--- config.mk ---
export PLATFORM = asap7
export DESIGN_NAME = ha_array_accumulator
export DESIGN_NICKNAME = d
export VERILOG_FILES = /design/src/rtl/ha_array_accumulator.sv
export SDC_FILE = /design/constraint.sdc
export NUM_CORES = 1
export LEC_CHECK = 0
export BUFFER_PORTS_ARGS = -buffer_cell BUFx4_ASAP7_75t_R
export CORE_AREA = 2.5 2.5 16.2 16.4
export CORNER = TC
export DETAILED_ROUTE_END_ITERATION = 10
export DIE_AREA = 0 0 18.7 18.9
export GPL_TIMING_DRIVEN = 0
export PLACE_DENSITY = 0.78
export SLEW_MARGIN = 20
export SYNTH_ARGS = -nofsm -noshare
export SYNTH_HDL_FRONTEND = slang
export SYNTH_SLANG_ARGS = --single-unit
--- constraint.sdc ---
# times in ps, capacitances in fF
create_clock -name clk -period 570 [get_ports clk]
set_input_delay 114 -clock clk [delete_from_list [all_inputs] [get_ports clk]]
set_output_delay 114 -clock clk [all_outputs]
set_load 1 [all_outputs]
--- src/rtl/ha_array_accumulator.sv ---
// Serial reducer for the 8x8 half-adder-array partial products: captures one beat
// of four (b, t) row groups and adds one weighted group per cycle into the product.
module ha_array_accumulator #(
  parameter int NUM_GROUPS = 4,
  parameter int OUT_W      = 17
) (
  input  logic             clk,
  input  logic             rst_n,
  input  logic             in_valid,
  output logic             in_ready,
  input  logic [6:0]       ha_array_0_b,
  input  logic [8:0]       ha_array_0_t,
  input  logic [6:0]       ha_array_1_b,
  input  logic [8:0]       ha_array_1_t,
  input  logic [6:0]       ha_array_2_b,
  input  logic [8:0]       ha_array_2_t,
  input  logic [6:0]       ha_array_3_b,
  input  logic [8:0]       ha_array_3_t,
  output logic             out_valid,
  input  logic             out_ready,
  output logic [OUT_W-1:0] product
);

  localparam int PORT_GROUPS = 4;
  localparam int CNT_W = (NUM_GROUPS > 1) ? $clog2(NUM_GROUPS) : 1;
  localparam logic [CNT_W-1:0] LAST_GROUP = CNT_W'(NUM_GROUPS - 1);

  typedef enum logic [1:0] {IDLE, ACC, DONE} state_t;

  state_t           state_reg;
  logic             in_ready_reg;
  logic             out_valid_reg;
  logic [OUT_W-1:0] product_reg;
  logic [OUT_W-1:0] acc_reg;
  logic [OUT_W-1:0] acc_next;
  logic [OUT_W-1:0] group_sel;
  logic [CNT_W-1:0] cnt_reg;

  logic [6:0]       b_port    [PORT_GROUPS];
  logic [8:0]       t_port    [PORT_GROUPS];
  logic [6:0]       b_src     [NUM_GROUPS];
  logic [8:0]       t_src     [NUM_GROUPS];
  logic [6:0]       b_cap_reg [NUM_GROUPS];
  logic [8:0]       t_cap_reg [NUM_GROUPS];
  logic [OUT_W-1:0] group_val [NUM_GROUPS];

  assign b_port[0] = ha_array_0_b;
  assign t_port[0] = ha_array_0_t;
  assign b_port[1] = ha_array_1_b;
  assign t_port[1] = ha_array_1_t;
  assign b_port[2] = ha_array_2_b;
  assign t_port[2] = ha_array_2_t;
  assign b_port[3] = ha_array_3_b;
  assign t_port[3] = ha_array_3_t;

  // Group k: t[i] weighs i+2k, b[i] weighs i+2+2k.
  generate
    for (genvar gi = 0; gi < NUM_GROUPS; gi++) begin : g_group
      if (gi < PORT_GROUPS) begin : g_port
        assign b_src[gi] = b_port[gi];
        assign t_src[gi] = t_port[gi];
      end else begin : g_none
        assign b_src[gi] = '0;
        assign t_src[gi] = '0;
      end
      assign group_val[gi] =
        (OUT_W'(t_cap_reg[gi]) + (OUT_W'(b_cap_reg[gi]) << 2)) << (2 * gi);
    end
  endgenerate

  assign group_sel = group_val[cnt_reg];
  assign acc_next  = acc_reg + group_sel;

  always_ff @(posedge clk or negedge rst_n) begin
    if (!rst_n) begin
      state_reg     <= IDLE;
      in_ready_reg  <= 1'b1;
      out_valid_reg <= 1'b0;
      product_reg   <= '0;
      acc_reg       <= '0;
      cnt_reg       <= '0;
      for (int i = 0; i < NUM_GROUPS; i++) begin
        b_cap_reg[i] <= '0;
        t_cap_reg[i] <= '0;
      end
    end else begin
      case (state_reg)
        IDLE: begin
          if (in_valid) begin
            for (int i = 0; i < NUM_GROUPS; i++) begin
              b_cap_reg[i] <= b_src[i];
              t_cap_reg[i] <= t_src[i];
            end
            acc_reg      <= '0;
            cnt_reg      <= '0;
            in_ready_reg <= 1'b0;
            state_reg    <= ACC;
          end
        end
        ACC: begin
          acc_reg <= acc_next;
          // Exit is decided before incrementing so the counter never wraps.
          if (cnt_reg == LAST_GROUP) begin
            product_reg   <= acc_next;
            out_valid_reg <= 1'b1;
            state_reg     <= DONE;
          end else begin
            cnt_reg <= cnt_reg + 1'b1;
          end
        end
        DONE: begin
          if (out_ready) begin
            out_valid_reg <= 1'b0;
            in_ready_reg  <= 1'b1;
            state_reg     <= IDLE;
          end
        end
        default: begin
          state_reg     <= IDLE;
          in_ready_reg  <= 1'b1;
          out_valid_reg <= 1'b0;
        end
      endcase
    end
  end

  assign in_ready  = in_ready_reg;
  assign out_valid = out_valid_reg;
  assign product   = product_reg;

endmodule

==> insert_results.sql, run 1 <==
INSERT INTO impl_metrics (metric_group, metric, value, unit) VALUES
('drt', 'wl_m3', '1054', 'um'),
('floorplan', 'die_h', '18.90', 'um'),
('drt', 'drc_marker_count_from_the_first_detailed_route_iteration', '137', ''),
('timing', 'timing_worst_slew_pin_value', '93.83', 'ps'),
('critical_path', 'reg2reg_setup_slack', '6', 'ps'),
('yosys', 'synth_xor_xnor_area_share', '0.08175', ''),
('clock_tree', 'cts_buffer_depth', '2', ''),
('timing', 'timing.final.crit_share', '0.9890', ''),
('floorplan', 'chipWidth', '18.70', 'um'),
('critical_path', 'setup.worst_path.end_class', 'flip-flop', ''),
('global_routing', 'first_global_vias', '6569', ''),
('timing', 'clock_skew', '6.033', 'ps'),
('critical_path', 'worst_ep_required_time', '622', 'ps'),
('timing', 'holdWs', '53.50', 'ps'),
('clock_tree', 'tritoncts_clock_tree', 'built', ''),
('cells_and_area', 'fin_nets', '976', ''),
('drt', 'firstDrtPassIters', '4', ''),
('yosys', 'synth.most_common_cell', 'DFFASRHQNx1', ''),
('run_status', 'outcome', 'finished clean', ''),
('critical_path', 'critical_path_arrival', '616', 'ps'),
('clock_tree', 'cts_sinks', '104', ''),
('global_routing', 'grt_max_degree', '105', ''),
('timing', 'timing.final.ws_setup', '6.245', 'ps'),
('floorplan', 'effective_utilization_at_floorplan', '0.5357', ''),
('yosys', 'yosys_most_used_dff', 'DFFASRHQNx1', ''),
('critical_path', 'path_max_fanout', '4', ''),
('cells_and_area', 'utilization', '0.6442', ''),
('yosys', 'post_synth.cell_area_avg', '0.1449', 'um^2'),
('yosys', 'synth_commonest_cells', '104 x DFFASRHQNx1, 93 x NOR2x1, 92 x AO21x1', ''),
('cells_and_area', 'largest_reg_flops', '36', ''),
('cells_and_area', 'final_layout_size_suffix_gt1_frac', '0.3404', ''),
('floorplan', 'pin_count', '87', ''),
('timing', 'final-hold-violation-count', '0', ''),
('yosys', 'synth.top_cells.by_area', 'DFFASRHQNx1 40%, NOR2x1 8.2%, AO21x1 8.1%', ''),
('timing', 'max_slew_margin', '0.7068', ''),
('yosys', 'synth_top_cell_by_area', 'DFFASRHQNx1', ''),
('floorplan', 'die_footprint', '353.4', 'um^2'),
('global_routing', 'grt_use_total', '0.07350', ''),
('yosys', 'postSynthRegisterBits', '104', ''),
('drt', 'average_wire_length_per_cell_after_detail_routing', '2.179', 'um'),
('timing', 'finalWorstPathRequiredPeriod', '563.8', 'ps'),
('critical_path', 'r2r_end', 'product[16]', ''),
('drt', 'wirelength_m2', '783', 'um'),
('cells_and_area', 'area_growth', '20.24', '%'),
('timing', 'fmax_achieved', '1774', 'MHz'),
('yosys', 'yosysWarningCount', '1', ''),
('yosys', 'mappedNetlistArea', '98.81', 'um^2'),
('yosys', 'synth-simple-area-share', '0.1923', ''),
('cells_and_area', 'fillers', '928', ''),
('global_routing', 'grt-ovfl-total', '0', ''),
('drt', 'totalWireLength', '2183', 'um'),
('clock_tree', 'clkTransAtPathRegs', '34', 'ps'),
('timing', 'grt_setup_unrepaired', 'yes', ''),
('clock_tree', 'cts_buffers', '9', ''),
('clock_tree', 'cts_root_buf', 'BUFx4', ''),
('drt', 'drc_violations_left', '0', ''),
('yosys', 'synth_compound_gate_area_share', '0.2286', ''),
('critical_path', 'reg2reg_from', 't_cap_reg[3]', ''),
('floorplan', 'core.rowCount', '50', ''),
('drt', 'vias', '7041', ''),
('placed_design', 'worst_slack_at_placement', '-25.15', 'ps'),
('drt', 'drt-vias-per-instance', '7.027', ''),
('yosys', 'syn_inst', '682', ''),
('yosys', 'synth_comb_area_leader', 'compound AO/OA/AOI/OAI gates', ''),
('drt', 'routed-wl-m4', '259', 'um'),
('yosys', 'post-synth-top-area-fraction', '0.3990', ''),
('clock_tree', 'worstSkewPairLatency', '70', 'ps'),
('critical_path', 'r2r_cells', '17', ''),
('placed_design', 'placed_cells', '971', ''),
('yosys', 'yosysUniqueCellTypes', '44', ''),
('hold_path', 'min-delay-path-class', 'input pin to async pin', '');
[worst max-delay path, cell delays in order (launching register included)]
cell and delay (ps):
DFFASRHQNx1 66, INVx1 17, FAx1 42, MAJx2 34, MAJx2 24, INVx2 8, FAx1 31, FAx1 63
OAI21x1 24, OR2x2 31, AO31x2 20, AO21x2 30, AND3x1 22, MAJx2 32, MAJx2 35, AND4x1 22
AOI221x1 14, AND3x1 27
[metal layers]
layer | up-vias | global-route usage | part of all wire
M7 | - | 0 | 0
M3 | 412 | 0.1452 | 0.48
M1 | 2637 | - | -
M4 | 54 | 0.03104 | 0.12
M5 | 0 | 0.02448 | 0.039
M6 | 0 | 0 | 0
M2 | 3938 | 0.1587 | 0.36
[logic make-up after synthesis]
family          count (synthesis)
simple gates                  209
compound gates                202
flops                         104
buf+inv                        90
xor+xnor                       50
fa+ha+maj                      26
other cells                     1
[cell type report]
class / instances / share of cell area
multi-input cells: 487 / 0.4542
flip-flops and latches: 104 / 0.3318
repair buffers: 101 / 0.08983
tie cells: 104 / 0.03829
plain buffers: 33 / 0.02503
well taps: 100 / 0.02454
inverters: 57 / 0.02111
clock buffers: 9 / 0.007731
clock inverters: 7 / 0.007486
[worst max-delay path by stage]
stage | from | cells past startpoint | endpoint
final | t_cap_reg[3] | 17 | product[16]
after global routing | t_cap_reg[2] | 17 | product[16]
after CTS | t_cap_reg[3] | 16 | product[15]
after detailed placement | cnt_reg[0] | 16 | acc_reg[15]
after global placement | cnt_reg[0] | 16 | product[15]
after floorplan | cnt_reg[0] | 16 | acc_reg[15]
[what timing repair did]
| item | 4_1_cts | 5_1_grt |
|---|---|---|
| endpoints found under the setup margin | 8 | 7 |
| gates cloned | 0 | 0 |
| resized for setup | 1 | 3 |
| pin swaps | 1 | 9 |
| setup buffers | 3 | 10 |
[through the flow]
stage	area, um^2	setup TNS [ps]
floorplan	103.3	0
global placement	115.0	-70.65
detailed placement	115.0	-109.1
CTS	117.1	0
global route	118.8	-13.59
finish	118.8	0
[cells in the final DEF (no fill, tap or decap), types with 20 or more instances in the layout]
cell type / Yosys / layout
BUFx4: 0 / 95
TIEHIx1: 1 / 104
DFFASRHQNx1: 104 / 104
NOR2x1: 93 / 93
XNOR2x2: 33 / 33
BUFx2: 24 / 24
OR3x1: 21 / 21
OA21x2: 21 / 21
INVx1: 57 / 56
AO21x1: 92 / 91
NAND2x1: 21 / 20
Power of run 1 is not shown: default switching activity piles up to over one toggle a cycle in this logic, so the estimate is an artifact.
==> inputs of run 2 (changes only) <==
--- a/config.mk
+++ b/config.mk
@@ -6,12 +6,12 @@
 export NUM_CORES = 1
 export LEC_CHECK = 0
 export BUFFER_PORTS_ARGS = -buffer_cell BUFx4_ASAP7_75t_R
-export CORE_AREA = 2.5 2.5 16.2 16.4
+export CORE_AREA = 2.5 2.5 17 15.8
 export CORNER = TC
 export DETAILED_ROUTE_END_ITERATION = 10
-export DIE_AREA = 0 0 18.7 18.9
+export DIE_AREA = 0 0 19.5 18.3
 export GPL_TIMING_DRIVEN = 0
-export PLACE_DENSITY = 0.78
+export PLACE_DENSITY = 0.74
 export SLEW_MARGIN = 20
 export SYNTH_ARGS = -nofsm -noshare
 export SYNTH_HDL_FRONTEND = slang
==> constraint.sdc (replaced) <==
# times in ps, capacitances in fF
create_clock -name clk -period 605 [get_ports clk]
set_input_delay 121 -clock clk [delete_from_list [all_inputs] [get_ports clk]]
set_output_delay 121 -clock clk [all_outputs]
set_load 1 [all_outputs]
==> insert_results.sql, run 2 (synthesis gave the netlist of run 1 again) <==
INSERT INTO impl_metrics (metric_group, metric, value, unit) VALUES
('cells_and_area', 'fillers', '976', ''),
('global_routing', 'grt_util_m3', '0.1468', ''),
('drt', 'drt.antenna.violating_nets', '0', ''),
('cells_and_area', 'antenna_cells_inserted', '0', ''),
('cells_and_area', 'final_layout_size_suffix_gt1_frac', '0.3281', ''),
('timing', 'fin_tns_setup', '0', 'ps'),
('clock_tree', 'clkTransAtPathRegs', '33', 'ps'),
('clock_tree', 'tritoncts_clock_tree', 'built', ''),
('placed_design', 'port_buffers', '86', ''),
('timing', 'drv_slew', '0', ''),
('timing', 'finalSetupViolations', '0', ''),
('placed_design', 'detailed_place_hpwl', '1730', 'um'),
('drt', 'drc_violations_left', '0', ''),
('critical_path', 'timing.setup.critical_path_class', 'flip-flop to flip-flop', ''),
('timing', 'grt_setup_unrepaired', 'no', ''),
('global_routing', 'grt_max_degree', '105', ''),
('timing', 'fmax_achieved', '1733', 'MHz'),
('timing', 'finalWorstPathRequiredPeriod', '577.1', 'ps'),
('global_routing', 'global_route_wire_length_before_repair', '3457', 'um'),
('drt', 'firstDrtPassIters', '5', ''),
('run_status', 'outcome', 'finished clean', ''),
('cells_and_area', 'stdcell_count', '986', ''),
('critical_path', 'path_max_fanout', '10', ''),
('drt', 'drt-vias-per-instance', '7.164', ''),
('global_routing', 'first_global_vias', '6573', ''),
('drt', 'average_wire_length_per_cell_after_detail_routing', '2.232', 'um'),
('timing', 'final-hold-violation-count', '0', ''),
('critical_path', 'setup.worst_path.end_class', 'flip-flop', ''),
('hold_path', 'min-delay-path-class', 'flip-flop to flip-flop', ''),
('clock_tree', 'cts_buffers', '9', ''),
('cells_and_area', 'final_cell_mix', '104 x DFFASRHQNx1, 104 x TIEHIx1, 95 x BUFx4', ''),
('cells_and_area', 'fin_nets', '964', ''),
('clock_tree', 'cts_root_buf', 'BUFx4', ''),
('cells_and_area', 'area_growth', '19.46', '%'),
('timing', 'max_slew_margin', '0.7043', ''),
('floorplan', 'design.core.area', '186.9', 'um^2'),
('global_routing', 'use_m4', '0.03417', ''),
('critical_path', 'critical_path_arrival', '629', 'ps'),
('drt', 'totalWireLength', '2201', 'um'),
('flow_run', 'max-cap-violations', '0', ''),
('floorplan', 'effective_utilization_at_floorplan', '0.5288', ''),
('floorplan', 'die_footprint', '356.9', 'um^2'),
('floorplan', 'die_h', '18.30', 'um'),
('floorplan', 'pin_count', '87', ''),
('clock_tree', 'cts_buffer_depth', '2', ''),
('drt', 'drc_marker_count_from_the_first_detailed_route_iteration', '154', ''),
('floorplan', 'chipWidth', '19.50', 'um'),
('timing', 'timing.final.crit_share', '0.9539', ''),
('cells_and_area', 'multiInputGateArea', '53.93', 'um^2'),
('timing', 'clock_skew', '8.000', 'ps'),
('global_routing', 'grt-ovfl-total', '0', ''),
('cells_and_area', 'area.sequential', '39.42', 'um^2'),
('timing', 'timing_worst_slew_pin_value', '94.64', 'ps'),
('floorplan', 'core.rowCount', '48', ''),
('clock_tree', 'cts_sinks', '104', ''),
('global_routing', 'top_usage_layer', 'M2', ''),
('placed_design', 'gp_congestion', '0.5852', ''),
('global_routing', 'grt_use_total', '0.07409', ''),
('placed_design', 'placed_cells', '967', ''),
('critical_path', 'critPathLaunchType', 'flip-flop', ''),
('drt', 'vias', '7064', ''),
('critical_path', 'worst_ep_required_time', '657', 'ps'),
('global_routing', 'grt.m2_usage', '0.1593', ''),
('clock_tree', 'worstSkewPairLatency', '72', 'ps'),
('cells_and_area', 'largest_reg_flops', '36', ''),
('clock_tree', 'h_tree_depth', '3', '');
## run 2: worst max-delay path: stages (launching register included)
cell and delay [ps]:
DFFASRHQNx1 77, BUFx6f 33, NAND2x2 21, OR2x2 28, FAx1 31, OA211x2 51, AOI22x1 21, AOI221x1 21
OA33x2 43, BUFx6f 20, FAx1 29, MAJx2 39, AOI211x1 19, OR3x1 40, AO221x1 45, XNOR2x1 17
AO21x1 21
## run 2: metrics by stage
| step | setup slack, ps | area (um^2) | hold WS (ps) | util |
|---|---|---|---|---|
| floorplan | 51.11 | 103.3 | 54.75 | - |
| detailed placement | 9.231 | 114.9 | 57.29 | 0.6149 |
| CTS | 1.497 | 117.1 | 55.59 | 0.6269 |
| finish | 27.89 | 118.0 | 55.65 | 0.6317 |
| global placement | 14.82 | 114.9 | 56.60 | 0.6149 |
| global route | 4.319 | 118.0 | 53.92 | 0.6317 |
## run 2: path summary, 6_finish.rpt
kind,slack (ps),depth (start not counted),endpoint,from
max,28,16,product[15],cnt_reg[0]
min,56,1,product[9],product[9]
max reg2reg,28,16,product[15],cnt_reg[0]
min reg2reg,56,1,product[9],product[9]
max in group asynchronous,455,2,t_cap_reg[30],rst_n
min in group asynchronous,57,1,product[13],rst_n
## run 2: layout make-up
cell class / count / area share
buffer: 33 / 0.02520
clock buffer: 9 / 0.007782
clock inverter: 7 / 0.01124
inverter: 57 / 0.02112
multi-input combinational: 487 / 0.4569
sequential: 104 / 0.3340
tap: 96 / 0.02372
tie: 104 / 0.03854
timing repair buffer: 89 / 0.08152
## run 2: what timing repair did
item	in CTS	in global routing
gates resized for setup	0	1
hold buffers	0	0
setup endpoints to repair	0	5
setup buffers	0	1
## run 2: metal layers
metal / wire length [um] / up-vias / share of wire
M4: 277 / 57 / 0.13
M1: - / 2612 / -
M6: 0 / 0 / 0
M5: 78 / 0 / 0.035
M7: 0 / - / 0
M2: 782 / 3961 / 0.36
M3: 1063 / 434 / 0.48
Power of run 2 is left out for the same reason.
==> inputs of run 3 (changes only) <==
--- a/config.mk
+++ b/config.mk
@@ -6,12 +6,12 @@
 export NUM_CORES = 1
 export LEC_CHECK = 0
 export BUFFER_PORTS_ARGS = -buffer_cell BUFx4_ASAP7_75t_R
-export CORE_AREA = 2.5 2.5 17 15.8
+export CORE_AREA = 2.5 2.5 17.5 16.2
 export CORNER = TC
 export DETAILED_ROUTE_END_ITERATION = 10
-export DIE_AREA = 0 0 19.5 18.3
+export DIE_AREA = 0 0 20 18.7
 export GPL_TIMING_DRIVEN = 0
-export PLACE_DENSITY = 0.74
+export PLACE_DENSITY = 0.71
 export SLEW_MARGIN = 20
 export SYNTH_ARGS = -nofsm -noshare
 export SYNTH_HDL_FRONTEND = slang
==> insert_results.sql, run 3 (synthesis gave the netlist of run 1 again) <==
INSERT INTO impl_metrics (metric_group, metric, value, unit) VALUES
('clock_tree', 'worstSkewPairLatency', '70', 'ps'),
('timing', 'clock_skew', '6.079', 'ps'),
('clock_tree', 'cts_sinks', '104', ''),
('cells_and_area', 'area_growth', '19.83', '%'),
('clock_tree', 'cts_root_buf', 'BUFx4', ''),
('cells_and_area', 'final_cell_mix', '104 x DFFASRHQNx1, 104 x TIEHIx1, 95 x BUFx4', ''),
('clock_tree', 'holdBufCountCts', '0', ''),
('drt', 'firstDrtPassIters', '4', ''),
('global_routing', 'first_global_vias', '6548', ''),
('global_routing', 'grt-ovfl-total', '0', ''),
('timing', 'finalSetupViolations', '0', ''),
('timing', 'max_slew_margin', '0.7031', ''),
('cells_and_area', 'multiInputGateArea', '53.93', 'um^2'),
('critical_path', 'worst_ep_required_time', '658', 'ps'),
('timing', 'fin_tns_setup', '0', 'ps'),
('hold_path', 'min-delay-path-class', 'input pin to async pin', ''),
('critical_path', 'critPathLaunchType', 'flip-flop', ''),
('timing', 'finalWorstPathRequiredPeriod', '583.0', 'ps'),
('timing', 'timing.final.crit_share', '0.9636', ''),
('drt', 'totalWireLength', '2211', 'um'),
('critical_path', 'setup.worst_path.end_class', 'flip-flop', ''),
('timing', 'timing_worst_slew_pin_value', '95.00', 'ps'),
('placed_design', 'port_buffers', '86', ''),
('drt', 'average_wire_length_per_cell_after_detail_routing', '2.233', 'um'),
('critical_path', 'r2r_cells', '17', ''),
('cells_and_area', 'final_layout_size_suffix_gt1_frac', '0.3281', ''),
('clock_tree', 'h_tree_depth', '3', ''),
('floorplan', 'die_footprint', '374.0', 'um^2'),
('clock_tree', 'clkTransAtPathRegs', '35', 'ps'),
('placed_design', 'gp_congestion', '0.5792', ''),
('critical_path', 'timing.setup.critical_path_class', 'flip-flop to flip-flop', ''),
('floorplan', 'chipWidth', '20', 'um'),
('drt', 'drt-vias-per-instance', '7.132', ''),
('drt', 'drt.antenna.violating_nets', '0', ''),
('global_routing', 'grt_use_total', '0.07169', ''),
('flow_run', 'max-cap-violations', '0', ''),
('floorplan', 'design.core.area', '201.9', 'um^2'),
('critical_path', 'path_max_fanout', '4', ''),
('timing', 'drv_slew', '0', ''),
('global_routing', 'global_route_wire_length_before_repair', '3486', 'um'),
('cells_and_area', 'antenna_cells_inserted', '0', ''),
('placed_design', 'detailed_place_hpwl', '1737', 'um'),
('cells_and_area', 'largest_reg_flops', '36', ''),
('global_routing', 'grt_max_degree', '105', ''),
('timing', 'grt_setup_unrepaired', 'no', ''),
('timing', 'fmax_achieved', '1715', 'MHz'),
('cells_and_area', 'area.sequential', '39.42', 'um^2'),
('clock_tree', 'tritoncts_clock_tree', 'built', ''),
('drt', 'drc_violations_left', '0', ''),
('floorplan', 'core.rowCount', '50', ''),
('critical_path', 'critical_path_arrival', '636', 'ps'),
('clock_tree', 'cts_buffer_depth', '2', ''),
('cells_and_area', 'fillers', '1054', ''),
('floorplan', 'pin_count', '87', ''),
('run_status', 'outcome', 'finished clean', ''),
('timing', 'final-hold-violation-count', '0', ''),
('drt', 'drc_marker_count_from_the_first_detailed_route_iteration', '248', ''),
('cells_and_area', 'fin_nets', '964', ''),
('floorplan', 'die_h', '18.70', 'um'),
('drt', 'vias', '7061', ''),
('clock_tree', 'cts_buffers', '9', ''),
('floorplan', 'effective_utilization_at_floorplan', '0.4893', '');
run 3: changes by cell type in the layout (fill, tap and decap cells not counted):
cell          delta
BUFx24           +1
INVx3            -1
BUFx16f          -1
CKINVDCx5p33     -2
CKINVDCx6p67     +2
INVx8            +1
run 3: critical path: stages (launching register included):
cell         delay, ps
DFFASRHQNx1         76
NOR2x1              23
FAx1                42
MAJx2               35
MAJx2               23
INVx1               11
FAx1                29
FAx1                67
OAI21x1             24
OR2x2               30
AO31x2              20
AO21x1              31
AND3x1              24
MAJx2               32
MAJx2               35
AND4x1              22
AOI221x1            14
AND3x1              26
run 3: metrics by stage:
| step | area [um^2] | util | cells | hold slack, ps | worst slack, ps |
|---|---|---|---|---|---|
| final | 118.4 | 0.5864 | 990 | 51.10 | 22.00 |
| after global routing | 118.4 | 0.5864 | 990 | 48.95 | 2.713 |
| after CTS | 117.4 | 0.5813 | 987 | 55.58 | 1.053 |
| after detailed placement | 115.0 | 0.5695 | 971 | 57.31 | 10.72 |
| after global placement | 115.0 | 0.5695 | 971 | 56.75 | 13.77 |
| after floorplan | 103.3 | - | 785 | 54.75 | 51.11 |
run 3: path summary, 6_finish.rpt:
check                             startpoint       endpoint  slack [ps]
worst max-delay path            t_cap_reg[2]    product[16]          22
min in group clk                  product[9]     product[9]          56
worst min register to register    product[9]     product[9]          56
worst min-delay path                   rst_n    product[11]          51
max in group asynchronous              rst_n  b_cap_reg[19]         417
worst max register to register  t_cap_reg[2]    product[16]          22
run 3: layout make-up:
| type | instances | share of cell area |
|---|---|---|
| timing repair buffer | 89 | 0.08226 |
| clock buffer | 9 | 0.007758 |
| sequential | 104 | 0.3330 |
| clock inverter | 7 | 0.01231 |
| inverter | 57 | 0.02106 |
| tap | 100 | 0.02463 |
| multi-input combinational | 487 | 0.4555 |
| tie | 104 | 0.03842 |
| buffer | 33 | 0.02512 |
run 3: routing by layer:
layer  vias up  wire, um  share of wire  track usage
M1        2611         -              -            -
M2        3996       800           0.36       0.1573
M3         400      1050           0.47       0.1406
M4          54       286           0.13      0.03338
M5           0        74          0.033      0.01843
M6           0         0              0            0
M7           -         0              0            0
run 3: timing repair:
| action | in CTS | in global routing |
|---|---|---|
| endpoints found under the setup margin | 0 | 5 |
| gates resized for setup | 0 | 1 |
| setup buffers | 0 | 1 |
Power of run 3 is left out for the same reason.
